[config.mk]
export PLATFORM = asap7
export DESIGN_NAME = stage_sequencer_flat
export DESIGN_NICKNAME = d
export VERILOG_FILES = /design/src/rtl/stage_sequencer_pkg.sv /design/src/rtl/stage_sequencer_if.sv /design/src/rtl/stage_sequencer_prio_enc.sv /design/src/rtl/stage_sequencer.sv /design/src/flat_wrapper.sv
export SDC_FILE = /design/constraint.sdc
export NUM_CORES = 1
export LEC_CHECK = 0
export CORE_MARGIN = 1
export CORE_UTILIZATION = 60
export CORNER = TC
export CTS_BUF_LIST = BUFx8_ASAP7_75t_R
export DETAILED_ROUTE_END_ITERATION = 7
export DONT_BUFFER_PORTS = 1
export PLACE_DENSITY = 0.84
export RECOVER_POWER = 100
export SLEW_MARGIN = 20
export SYNTH_ARGS = -nofsm -noshare
export SYNTH_HDL_FRONTEND = slang
export SYNTH_HIERARCHICAL = 1
export SYNTH_MINIMUM_KEEP_SIZE = 0
export SYNTH_SLANG_ARGS = --single-unit
[constraint.sdc]
# times in ps, capacitances in fF
create_clock -name clk -period 410 [get_ports clk]
set_input_delay 102.5 -clock clk [delete_from_list [all_inputs] [get_ports clk]]
set_output_delay 102.5 -clock clk [all_outputs]
set_load 0.5 [all_outputs]
[src/rtl/stage_sequencer_pkg.sv]
// ---------------------------------------------------------------------------
// stage_seq_pkg
// Shared constants for the stage sequencer: the control_op encodings, the
// position of the CONTROL stage in the one-hot stage vector, the offset added
// to NUM_FAULTS to form the watchdog cause, and a helper that sizes the cause
// field.
// ---------------------------------------------------------------------------
package stage_seq_pkg;

   // Operation chosen in CONTROL for the sequence that follows
   localparam logic [1:0] OP_TRAP   = 2'b00;
   localparam logic [1:0] OP_IRQ    = 2'b01;
   localparam logic [1:0] OP_HALT   = 2'b10;
   localparam logic [1:0] OP_NORMAL = 2'b11;

   // CONTROL is always bit 0 of the one-hot stage vector
   localparam int STAGE_CONTROL = 0;

   // The watchdog cause sits just above the external fault causes
   localparam int WD_CAUSE_OFFSET = 0;

   // Cause field must hold every fault index, the watchdog cause and irq indices
   function automatic int causeWidth(input int numFaults);
      return $clog2(numFaults + 2);
   endfunction

endpackage

[src/rtl/stage_sequencer_if.sv]
// ---------------------------------------------------------------------------
// stage_sequencer_if
// Bundles everything between the stage sequencer and the datapath.
//   Datapath -> sequencer : stage_done, stage_skip, fault_vec, irq,
//                           irq_enable, halt_req
//   Sequencer -> datapath : stage_active, control_op, cause, cause_is_irq,
//                           instret, halted, double_fault
// Modports:
//   master : the sequencer (drives stage enables and status)
//   slave  : the datapath / core side
// ---------------------------------------------------------------------------
interface stage_sequencer_if
   import stage_seq_pkg::*;
#(
   parameter int NUM_STAGES = 7,
   parameter int NUM_FAULTS = 4,
   parameter int NUM_IRQ    = 2
) ();

   localparam int CW = causeWidth(NUM_FAULTS);

   logic [NUM_STAGES-1:0] stage_done;
   logic [NUM_STAGES-1:0] stage_skip;
   logic [NUM_FAULTS-1:0] fault_vec;
   logic [NUM_IRQ-1:0]    irq;
   logic                  irq_enable;
   logic                  halt_req;

   logic [NUM_STAGES-1:0] stage_active;
   logic [1:0]            control_op;
   logic [CW-1:0]         cause;
   logic                  cause_is_irq;
   logic                  instret;
   logic                  halted;
   logic                  double_fault;

   modport master (
      input  stage_done, stage_skip, fault_vec, irq, irq_enable, halt_req,
      output stage_active, control_op, cause, cause_is_irq, instret, halted,
             double_fault
   );

   modport slave (
      output stage_done, stage_skip, fault_vec, irq, irq_enable, halt_req,
      input  stage_active, control_op, cause, cause_is_irq, instret, halted,
             double_fault
   );

endinterface

[src/rtl/stage_sequencer_prio_enc.sv]
// ---------------------------------------------------------------------------
// prio_enc
// Lowest-index-wins priority encoder.
//   req_i   : request vector
//   idx_o   : index of the lowest set request (0 when none)
//   valid_o : at least one request is set
// ---------------------------------------------------------------------------
module prio_enc #(
   parameter int WIDTH = 4,
   parameter int IDX_W = (WIDTH > 1) ? $clog2(WIDTH) : 1
) (
   input  logic [WIDTH-1:0] req_i,
   output logic [IDX_W-1:0] idx_o,
   output logic             valid_o
);

   // Scan from the top down so the lowest set bit is the last one written
   always_comb begin
      idx_o = '0;
      for (int i = WIDTH - 1; i >= 0; i--) begin
         if (req_i[i]) begin
            idx_o = IDX_W'(i);
         end
      end
   end

   assign valid_o = |req_i;

endmodule

[src/rtl/stage_sequencer.sv]
// ---------------------------------------------------------------------------
// stage_sequencer
// Multi-cycle stage sequencer. Walks a one-hot activation through NUM_STAGES
// stages, skipping post-decode stages on request, and picks the operation of
// each sequence (normal, trap, irq, halt) in the CONTROL stage.
//   clk   : clock
//   reset : synchronous, active-high
//   bus   : stage_sequencer_if.master (stage done/skip, faults, irqs, halt
//           request in; stage enables, op, cause and status flags out)
// All outputs are registered.
// ---------------------------------------------------------------------------
module stage_sequencer
   import stage_seq_pkg::*;
#(
   parameter int NUM_STAGES   = 7,
   parameter int DECODE_STAGE = 2,
   parameter int NUM_FAULTS   = 4,
   parameter int NUM_IRQ      = 2,
   parameter int TIMEOUT      = 1024
) (
   input  logic                 clk,
   input  logic                 reset,
   stage_sequencer_if.master    bus
);

   localparam int CW  = causeWidth(NUM_FAULTS);
   localparam int FIW = (NUM_FAULTS > 1) ? $clog2(NUM_FAULTS) : 1;
   localparam int IIW = (NUM_IRQ > 1) ? $clog2(NUM_IRQ) : 1;
   localparam int WDW = (TIMEOUT > 1) ? $clog2(TIMEOUT + 1) : 1;

   localparam logic [NUM_STAGES-1:0] ONEHOT_CONTROL = NUM_STAGES'(1) << STAGE_CONTROL;
   localparam logic [NUM_STAGES-1:0] ONEHOT_FIRST   = NUM_STAGES'(1) << (STAGE_CONTROL + 1);
   localparam logic [CW-1:0]         WD_CAUSE       = CW'(NUM_FAULTS + WD_CAUSE_OFFSET);

   logic [NUM_STAGES-1:0] stageActive_q, stageActive_d;
   logic [1:0]            controlOp_q, controlOp_d;
   logic [CW-1:0]         cause_q, cause_d;
   logic                  causeIsIrq_q, causeIsIrq_d;
   logic                  instret_q, instret_d;
   logic                  halted_q, halted_d;
   logic                  doubleFault_q, doubleFault_d;
   logic                  faultPend_q, faultPend_d;
   logic [CW-1:0]         faultCause_q, faultCause_d;
   logic [WDW-1:0]        wdCount_q, wdCount_d;

   logic [FIW-1:0]        faultIdx;
   logic                  faultValid;
   logic [IIW-1:0]        irqIdx;
   logic                  irqValid;

   logic                  inControl;
   logic                  activeDone;
   logic                  wdFire;
   logic                  anyFault;
   logic [CW-1:0]         faultCode;
   logic [NUM_STAGES-1:0] skipAllow;
   logic [NUM_STAGES-1:0] upperStages;
   logic [NUM_STAGES-1:0] aboveMask;
   logic [NUM_STAGES-1:0] candidates;
   logic [NUM_STAGES-1:0] nextStage;

   prio_enc #(.WIDTH(NUM_FAULTS), .IDX_W(FIW)) faultEnc (
      .req_i   (bus.fault_vec),
      .idx_o   (faultIdx),
      .valid_o (faultValid)
   );

   prio_enc #(.WIDTH(NUM_IRQ), .IDX_W(IIW)) irqEnc (
      .req_i   (bus.irq),
      .idx_o   (irqIdx),
      .valid_o (irqValid)
   );

   // Only stages strictly between decode and write-back may be skipped;
   // the skip bits for CONTROL, the front end and write-back are masked off.
   always_comb begin
      skipAllow = '0;
      for (int j = 0; j < NUM_STAGES; j++) begin
         skipAllow[j] = (j > DECODE_STAGE) && (j < NUM_STAGES - 1);
      end
   end

   // Next-stage search. For a one-hot current stage s, ~((s << 1) - 1) marks
   // every index above it (and is zero when s is write-back, because the
   // shift falls off the top). Removing skipped stages and isolating the
   // lowest remaining bit gives the next stage; zero means "back to CONTROL".
   always_comb begin
      upperStages = stageActive_q << 1;
      aboveMask   = ~(upperStages - NUM_STAGES'(1));
      candidates  = aboveMask & ~(bus.stage_skip & skipAllow);
      nextStage   = candidates & (~candidates + NUM_STAGES'(1));
   end

   // Fault detection outside CONTROL. The watchdog fires on the TIMEOUT-th
   // cycle of a stage, is treated like any other fault (so it wins over a
   // same-cycle done), and loses to an external fault for the cause index.
   always_comb begin
      inControl  = stageActive_q[STAGE_CONTROL];
      activeDone = |(bus.stage_done & stageActive_q);
      wdFire     = (TIMEOUT != 0) && !inControl && (wdCount_q == WDW'(TIMEOUT - 1));
      anyFault   = !inControl && (faultValid || wdFire);
      faultCode  = faultValid ? CW'(faultIdx) : WD_CAUSE;
   end

   // Main next-state logic. CONTROL picks the operation by priority
   // (pending fault, enabled irq, halt, normal) and always leaves for stage 1
   // unless halting. A double fault parks the sequencer in CONTROL with the
   // halt op until reset. Outside CONTROL a fault beats done, and a normal
   // sequence that finishes write-back raises instret for one cycle.
   always_comb begin
      stageActive_d = stageActive_q;
      controlOp_d   = controlOp_q;
      cause_d       = cause_q;
      causeIsIrq_d  = causeIsIrq_q;
      instret_d     = 1'b0;
      halted_d      = halted_q;
      doubleFault_d = doubleFault_q;
      faultPend_d   = faultPend_q;
      faultCause_d  = faultCause_q;
      wdCount_d     = '0;

      if (inControl) begin
         if (doubleFault_q) begin
            controlOp_d = OP_HALT;
            halted_d    = 1'b1;
         end else if (faultPend_q) begin
            controlOp_d   = OP_TRAP;
            cause_d       = faultCause_q;
            causeIsIrq_d  = 1'b0;
            faultPend_d   = 1'b0;
            halted_d      = 1'b0;
            stageActive_d = ONEHOT_FIRST;
         end else if (bus.irq_enable && irqValid) begin
            controlOp_d   = OP_IRQ;
            cause_d       = CW'(irqIdx);
            causeIsIrq_d  = 1'b1;
            halted_d      = 1'b0;
            stageActive_d = ONEHOT_FIRST;
         end else if (bus.halt_req) begin
            controlOp_d = OP_HALT;
            halted_d    = 1'b1;
         end else begin
            controlOp_d   = OP_NORMAL;
            cause_d       = '0;
            causeIsIrq_d  = 1'b0;
            halted_d      = 1'b0;
            stageActive_d = ONEHOT_FIRST;
         end
      end else if (anyFault) begin
         stageActive_d = ONEHOT_CONTROL;
         if (controlOp_q == OP_NORMAL) begin
            faultPend_d  = 1'b1;
            faultCause_d = faultCode;
         end else begin
            doubleFault_d = 1'b1;
            halted_d      = 1'b1;
            controlOp_d   = OP_HALT;
         end
      end else if (activeDone) begin
         if (nextStage == '0) begin
            stageActive_d = ONEHOT_CONTROL;
            instret_d     = (controlOp_q == OP_NORMAL);
         end else begin
            stageActive_d = nextStage;
         end
      end else begin
         wdCount_d = wdCount_q + WDW'(1);
      end
   end

   // State registers with synchronous reset; reset also drops a pending fault
   always_ff @(posedge clk) begin
      if (reset) begin
         stageActive_q <= ONEHOT_CONTROL;
         controlOp_q   <= OP_NORMAL;
         cause_q       <= '0;
         causeIsIrq_q  <= 1'b0;
         instret_q     <= 1'b0;
         halted_q      <= 1'b0;
         doubleFault_q <= 1'b0;
         faultPend_q   <= 1'b0;
         faultCause_q  <= '0;
         wdCount_q     <= '0;
      end else begin
         stageActive_q <= stageActive_d;
         controlOp_q   <= controlOp_d;
         cause_q       <= cause_d;
         causeIsIrq_q  <= causeIsIrq_d;
         instret_q     <= instret_d;
         halted_q      <= halted_d;
         doubleFault_q <= doubleFault_d;
         faultPend_q   <= faultPend_d;
         faultCause_q  <= faultCause_d;
         wdCount_q     <= wdCount_d;
      end
   end

   assign bus.stage_active = stageActive_q;
   assign bus.control_op   = controlOp_q;
   assign bus.cause        = cause_q;
   assign bus.cause_is_irq = causeIsIrq_q;
   assign bus.instret      = instret_q;
   assign bus.halted       = halted_q;
   assign bus.double_fault = doubleFault_q;

endmodule
[src/flat_wrapper.sv]
// flat-port wrapper written by rule: the top's interface ports become plain ports
module stage_sequencer_flat import stage_seq_pkg::*;
#(
   parameter int NUM_STAGES   = 7,
   parameter int DECODE_STAGE = 2,
   parameter int NUM_FAULTS   = 4,
   parameter int NUM_IRQ      = 2,
   parameter int TIMEOUT      = 1024
)
  (clk, reset, bus_stage_done, bus_stage_skip, bus_fault_vec, bus_irq, bus_irq_enable, bus_halt_req, bus_stage_active, bus_control_op, bus_cause, bus_cause_is_irq, bus_instret, bus_halted, bus_double_fault);
  stage_sequencer_if #(.NUM_STAGES(NUM_STAGES), .NUM_FAULTS(NUM_FAULTS), .NUM_IRQ(NUM_IRQ)) bus_i ();
  input  logic clk;
  input  logic reset;
  input wire logic [$bits(bus_i.stage_done)-1:0] bus_stage_done;
  input wire logic [$bits(bus_i.stage_skip)-1:0] bus_stage_skip;
  input wire logic [$bits(bus_i.fault_vec)-1:0] bus_fault_vec;
  input wire logic [$bits(bus_i.irq)-1:0] bus_irq;
  input wire logic [$bits(bus_i.irq_enable)-1:0] bus_irq_enable;
  input wire logic [$bits(bus_i.halt_req)-1:0] bus_halt_req;
  output wire logic [$bits(bus_i.stage_active)-1:0] bus_stage_active;
  output wire logic [$bits(bus_i.control_op)-1:0] bus_control_op;
  output wire logic [$bits(bus_i.cause)-1:0] bus_cause;
  output wire logic [$bits(bus_i.cause_is_irq)-1:0] bus_cause_is_irq;
  output wire logic [$bits(bus_i.instret)-1:0] bus_instret;
  output wire logic [$bits(bus_i.halted)-1:0] bus_halted;
  output wire logic [$bits(bus_i.double_fault)-1:0] bus_double_fault;
  assign bus_i.stage_done = bus_stage_done;
  assign bus_i.stage_skip = bus_stage_skip;
  assign bus_i.fault_vec = bus_fault_vec;
  assign bus_i.irq = bus_irq;
  assign bus_i.irq_enable = bus_irq_enable;
  assign bus_i.halt_req = bus_halt_req;
  assign bus_stage_active = bus_i.stage_active;
  assign bus_control_op = bus_i.control_op;
  assign bus_cause = bus_i.cause;
  assign bus_cause_is_irq = bus_i.cause_is_irq;
  assign bus_instret = bus_i.instret;
  assign bus_halted = bus_i.halted;
  assign bus_double_fault = bus_i.double_fault;
  stage_sequencer #(.NUM_STAGES(NUM_STAGES), .DECODE_STAGE(DECODE_STAGE), .NUM_FAULTS(NUM_FAULTS), .NUM_IRQ(NUM_IRQ), .TIMEOUT(TIMEOUT)) u_core (.clk(clk), .reset(reset), .bus(bus_i));
endmodule
==> out/qor.csv, run 1 <==
stage,metric,value,unit
run_status,status,"finished, final reports clean",
floorplanning,core,39.2,µm²
placed_design,portBuffers,0,
timing,max_slew_margin,0.657,
logic_synthesis,synthAdderAreaFrac,0,
pwr,ir_worst_vdd,3.01,mV
timing,fin_tns_setup,0,ps
cts,numCtsBuffers,5,
grt,grt_pass1_vias,1704,
logic_synthesis,synthSimpleGateAreaFrac,0.328,
logic_synthesis,synth-seq-cells,31,
routing,drt_iter0_drc,44,
critical_path,worst_path_max_delay_cell,DFFHQNx1,
final_layout,final_common_cell,DFFHQNx1,
logic_synthesis,syn-num-nets,214,
timing,finalSetupViolCount,0,
final_layout,nets,216,
final_layout,syn_to_final_growth,8.50,%
logic_synthesis,netlist_instances,190,
logic_synthesis,synth_xor_area_frac,0.0329,
timing,skew,1.98,ps
floorplanning,io-pin-count,40,
timing,worstMarginPinSlew,110,ps
routing,dr.pass1.iters,4,
logic_synthesis,synth_comb_area_leader,simple AND/OR/NAND/NOR gates,
cts,hold_buffers,0,
floorplanning,die_width,8.37,µm
final_layout,insertedDiodeCount,0,
logic_synthesis,synth_top_area_share,0.371,
grt,gr-total-overflow,0,
critical_path,required,444,ps
pwr,powerDensity,8410,nW/µm²
placed_design,gp_congestion,0.526,
floorplanning,dieHeight,8.37,µm
timing,finalCriticalPeriod,334,ps
floorplanning,die_area,70.1,µm²
floorplanning,start_util,0.621,
critical_path,arrival,368,ps
critical_path,crit_type,flip-flop to flip-flop,
logic_synthesis,yosys.area.top_type,DFFHQNx1,
flow_run,maxCapViolCount,0,
routing,route.m4.wl,48,µm
cts,clockBufferDepth,2,
cts,cts_setup_buffers,0,
routing,finalWirelength,434,µm
critical_path,cp_max_fo,14,
routing,drc,0,
pwr,finalPower,222,µW
logic_synthesis,synthTopCellsByArea,"DFFHQNx1 (37%), AND3x1 (7.5%), NAND2x1 (5.7%), OA21x2 (4.2%), INVx1 (4.1%)",
timing,slew_violations,0,
cts,cts.repair.resized,0,
logic_synthesis,ys_types,38,
cts,insertion_delay,46,ps
floorplanning,rows,23,
timing,finalCritPeriodShare,0.814,
placed_design,place_hpwl,324,µm
critical_path,cp-start-kind,flip-flop,
routing,wl_m2,147,µm
logic_synthesis,synth-compound-area-share,0.204,
logic_synthesis,syn_area,24.3,µm²
cts,cts_tree,built,
cts,cts.htree.levels,2,
final_layout,mostFrequentLayoutCells,"DFFHQNx1 (31), INVx1 (25), AND3x1 (21)",
routing,via_count,1717,
routing,ant_nets,0,
routing,vias_per_cell,7.18,
timing,rsz0062_at_grt,false,
timing,max_freq,3.00,GHz
min_path,hold_class,input pin to flip-flop,
pwr,power_leakage,22.0,nW
logic_synthesis,yosys_warnings,35,
cts,path_clk_slew,14,ps
critical_path,slowest_delay,96,ps
cts,clock-sinks,31,
grt,grt_pass1_wl,731,µm
grt,grt_start_max_net_pins,15,
timing,hold_violations,0,
final_layout,drive_above_1_share,0.238,
routing,wl_m3,214,µm
logic_synthesis,synth_area_per_cell,0.128,µm²
logic_synthesis,ys_seq_area_frac,0.371,
critical_path,path_cells,"INVx1, OA211x2, OR4x1, OAI22x1, AO32x1",
routing,avgRoutedWirePerCell,1.82,µm
cts,root_buffer,BUFx8,
critical_path,end_kind,flip-flop,
grt,track_usage,0.0835,
-- logic make-up after synthesis --
family                 count (synthesis)
flip-flops                            31
buffers and inverters                 31
XOR/XNOR                               5
AO/OA/AOI/OAI                         40
AND/OR/NAND/NOR                       83
-- layer usage --
| layer | GRT usage | up-vias | part of all wire |
|---|---|---|---|
| M2 | 0.161 | 892 | 0.34 |
| M3 | 0.173 | 120 | 0.49 |
| M4 | 0.0472 | 36 | 0.11 |
| M7 | 0 | - | 0 |
| M5 | 0.0280 | 0 | 0.053 |
| M1 | - | 669 | - |
| M6 | 0 | 0 | 0 |
-- path summary, 6_finish.rpt --
kind	depth (start not counted)	to	slack [ps]	startpoint
worst max-delay path	5	u_core/bus.stage_active[3]	76	u_core/bus.stage_active[0]
worst min-delay path	1	u_core/bus.stage_active[6]	50	reset
worst max register to register	5	u_core/bus.stage_active[3]	76	u_core/bus.stage_active[0]
worst min register to register	1	u_core/faultCause_q[2]	58	u_core/faultCause_q[2]
-- critical path: cells and delay by family, from the launching register on --
kind | cells | cell delay, ps
DFF | 1 | 96
buffers and inverters | 1 | 56
and+or+nand+nor | 1 | 44
AOI/OAI and AO/OA | 3 | 121
-- area by class of cell --
cell class | instances | area, µm²
Clock buffer | 7 | 1.22
Clock inverter | 1 | 0.0437
Fill cell | 197 | 12.8
Inverter | 26 | 1.17
Multi-Input combinational cell | 128 | 13.6
Sequential cell | 31 | 9.04
Tap cell | 46 | 1.34
-- synth_stat cells --
| cell type | instances |
|---|---|
| NOR3x1 | 2 |
| AO211x2 | 1 |
| OR2x2 | 2 |
| OR2x4 | 1 |
| OR4x1 | 3 |
| INVx1 | 23 |
| OAI22x1 | 1 |
| OR2x6 | 1 |
| AO221x2 | 1 |
| OA211x2 | 4 |
| AND2x4 | 2 |
| OAI21x1 | 1 |
| AO221x1 | 1 |
| NOR2x1 | 10 |
| XOR2x2 | 2 |
| OA31x2 | 1 |
| AND4x1 | 2 |
| AND3x1 | 21 |
| OA21x2 | 10 |
| OR3x1 | 8 |
| AOI211x1 | 3 |
| AND4x2 | 1 |
| AND5x1 | 2 |
| NAND2x2 | 1 |
| AND2x2 | 7 |
| BUFx2 | 5 |
| OR5x1 | 1 |
| AO22x1 | 3 |
| XNOR2x2 | 3 |
| OA22x2 | 1 |
| NAND2x1 | 16 |
| AO21x1 | 4 |
| INVx2 | 3 |
| AOI21x1 | 4 |
| OR4x2 | 2 |
| AO32x1 | 5 |
| OR5x2 | 1 |
| DFFHQNx1 | 31 |
-- flip-flops by register name, summed over array words and instances, names as in the netlist --
register                 flops
u_core/faultPend_q           1
u_core/wdCount_q            11
u_core/bus.halted            1
u_core/faultCause_q          3
u_core/bus.cause             3
u_core/bus.cause_is_irq      1
u_core/bus.instret           1
u_core/bus.double_fault      1
u_core/bus.stage_active      7
u_core/bus.control_op        2
-- power by group --
group	switching, mW	internal [mW]
Clock	0.0306	0.0580
Combinational	0.0170	0.0154
Sequential	0.00505	0.0961
Total	0.0526	0.169
-- through the flow --
step	setup WS, ps	hold slack, ps	instance area [µm²]	utilization	instances
CTS	102	49.2	26.6	0.678	239
global route	64.3	47.9	26.4	0.673	239
global placement	99.7	57.7	25.3	0.645	231
detailed placement	99.6	58.1	25.3	0.645	231
finish	76.2	49.6	26.4	0.673	239
floorplan	97.6	55.6	24.3	-	190
No activity file was read; power rests on OpenSTA's default activity.
==> run 2: changes to the inputs <==
==> constraint.sdc (replaced) <==
# times in ps, capacitances in fF
create_clock -name clk -period 340 [get_ports clk]
set_input_delay 85 -clock clk [delete_from_list [all_inputs] [get_ports clk]]
set_output_delay 85 -clock clk [all_outputs]
set_load 0.5 [all_outputs]
==> run 2 against run 1 <==
  * Clock skew shrank 0.10 ps
  * Sequential power grew 20%
  * Flip-flop and latch count is the same
  * Routed wire length grew 0.46%
  * Largest cell class unchanged
==> out/qor.csv, run 2 (synthesis gave the netlist of run 1 again) <==
stage,metric,value,unit
routing,avgRoutedWirePerCell,1.79,µm
cts,cts_tree,built,
flow_run,maxCapViolCount,0,
critical_path,path_cells,"OR4x1, OR5x1, NAND2x1, NOR3x1, AO32x1",
placed_design,gp_congestion,0.523,
grt,grt_util_m2,0.151,
grt,track_usage,0.0826,
pwr,powerDensity,9450,nW/µm²
pwr,power_leakage,22.3,nW
final_layout,insertedDiodeCount,0,
grt,grt_start_max_net_pins,13,
cts,path_clk_slew,14,ps
min_path,min_to,u_core/bus.stage_active[6],
timing,max_slew_margin,0.749,
timing,skew,1.88,ps
critical_path,regToRegSetupSlack,30,ps
timing,finalCriticalPeriod,310,ps
cts,cts.htree.levels,2,
critical_path,path_buf_inv,0,
routing,vias_per_cell,6.90,
floorplanning,rows,23,
cts,cts_setup_buffers,0,
placed_design,portBuffers,0,
placed_design,place_hpwl,348,µm
routing,drt_iter0_drc,20,
floorplanning,die_width,8.37,µm
timing,rsz0062_at_grt,false,
final_layout,top_register,u_core/wdCount_q,
final_layout,nets,221,
cts,clockBufferDepth,2,
routing,via_count,1684,
critical_path,cp-start-kind,flip-flop,
min_path,hold_class,input pin to flip-flop,
critical_path,rr_startpoint,u_core/wdCount_q[1],
cts,hold_buffers,0,
timing,worstMarginPinSlew,80.2,ps
cts,cts.repair.resized,0,
run_status,status,"finished, final reports clean",
final_layout,syn_to_final_growth,9.22,%
pwr,ir_worst_vdd,3.35,mV
cts,numCtsBuffers,5,
grt,grt_pass1_vias,1728,
pwr,finalPower,251,µW
cts,root_buffer,BUFx8,
timing,hold_violations,0,
floorplanning,dieHeight,8.37,µm
critical_path,required,382,ps
timing,finalCritPeriodShare,0.910,
timing,max_freq,3.23,GHz
timing,fin_tns_setup,0,ps
critical_path,end_kind,flip-flop,
critical_path,ff2ff_path_depth,5,
final_layout,drive_above_1_share,0.258,
min_path,min_from,reset,
routing,ant_nets,0,
timing,slew_violations,0,
cts,insertion_delay,46,ps
final_layout,final_common_cell,DFFHQNx1,
min_path,holdPathStages,1,
critical_path,r2r_end,u_core/bus.stage_active[3],
routing,dr.pass1.iters,2,
routing,finalWirelength,436,µm
final_layout,largest_register_ffs,11,
routing,drc,0,
grt,grt_pass1_wl,727,µm
critical_path,slowest_delay,72,ps
floorplanning,start_util,0.621,
critical_path,crit_type,flip-flop to flip-flop,
final_layout,mostFrequentLayoutCells,"DFFHQNx1 (31), INVx1 (25), AND3x1 (21)",
critical_path,crit_path_start,u_core/wdCount_q[1],
critical_path,worst_path_max_delay_cell,OR5x1,
cts,clock-sinks,31,
critical_path,arrival,351,ps
critical_path,cp_top_family,simple AND/OR/NAND/NOR gates,
critical_path,cp_max_fo,7,
grt,grt.busiest_layer,M3,
floorplanning,core,39.2,µm²
grt,grtUsagem3,0.176,
floorplanning,io-pin-count,40,
floorplanning,die_area,70.1,µm²
grt,use_m4,0.0417,
grt,gr-total-overflow,0,
timing,finalSetupViolCount,0,
-- run 2: final cells by class --
type                       count  area [µm²]
clock buffer                   5       0.875
clock inverter                 3       0.146
fill                         203        12.6
inverter                      26        1.18
multi-input combinational    128        13.6
sequential                    31        9.04
tap                           46        1.34
timing repair buffer           5       0.408
-- run 2: stage by stage --
| step | hold WS [ps] | area [µm²] | setup WS (ps) | instances | util |
|---|---|---|---|---|---|
| floorplan | 55.6 | 24.3 | 45.1 | 190 | - |
| global placement | 57.5 | 25.8 | 42.0 | 236 | 0.657 |
| detailed placement | 58.1 | 25.8 | 36.6 | 236 | 0.657 |
| CTS | 31.2 | 26.8 | 37.9 | 244 | 0.683 |
| global route | 29.9 | 26.6 | 24.4 | 244 | 0.678 |
| finish | 30.5 | 26.6 | 30.4 | 244 | 0.678 |
-- run 2: power breakdown --
group | switching [mW] | internal, mW
combinational | 0.0224 | 0.0199
sequential | 0.00487 | 0.116
clock | 0.0367 | 0.0516
total | 0.0639 | 0.187
-- run 2: worst max path at each step --
stage                                       to  slack (ps)  depth (start not counted)
floorplan           u_core/bus.stage_active[4]          45                          7
global placement        u_core/faultCause_q[0]          42                          5
detailed placement      u_core/faultCause_q[1]          37                          5
CTS                     u_core/faultCause_q[1]          38                          5
global route        u_core/bus.stage_active[3]          24                          5
finish              u_core/bus.stage_active[3]          30                          5
-- run 2: layer usage --
metal / wire [µm] / vias to the layer above
M7: 0 / -
M6: 0 / 0
M5: 26 / 0
M4: 44 / 31
M3: 218 / 96
M2: 146 / 878
M1: - / 679
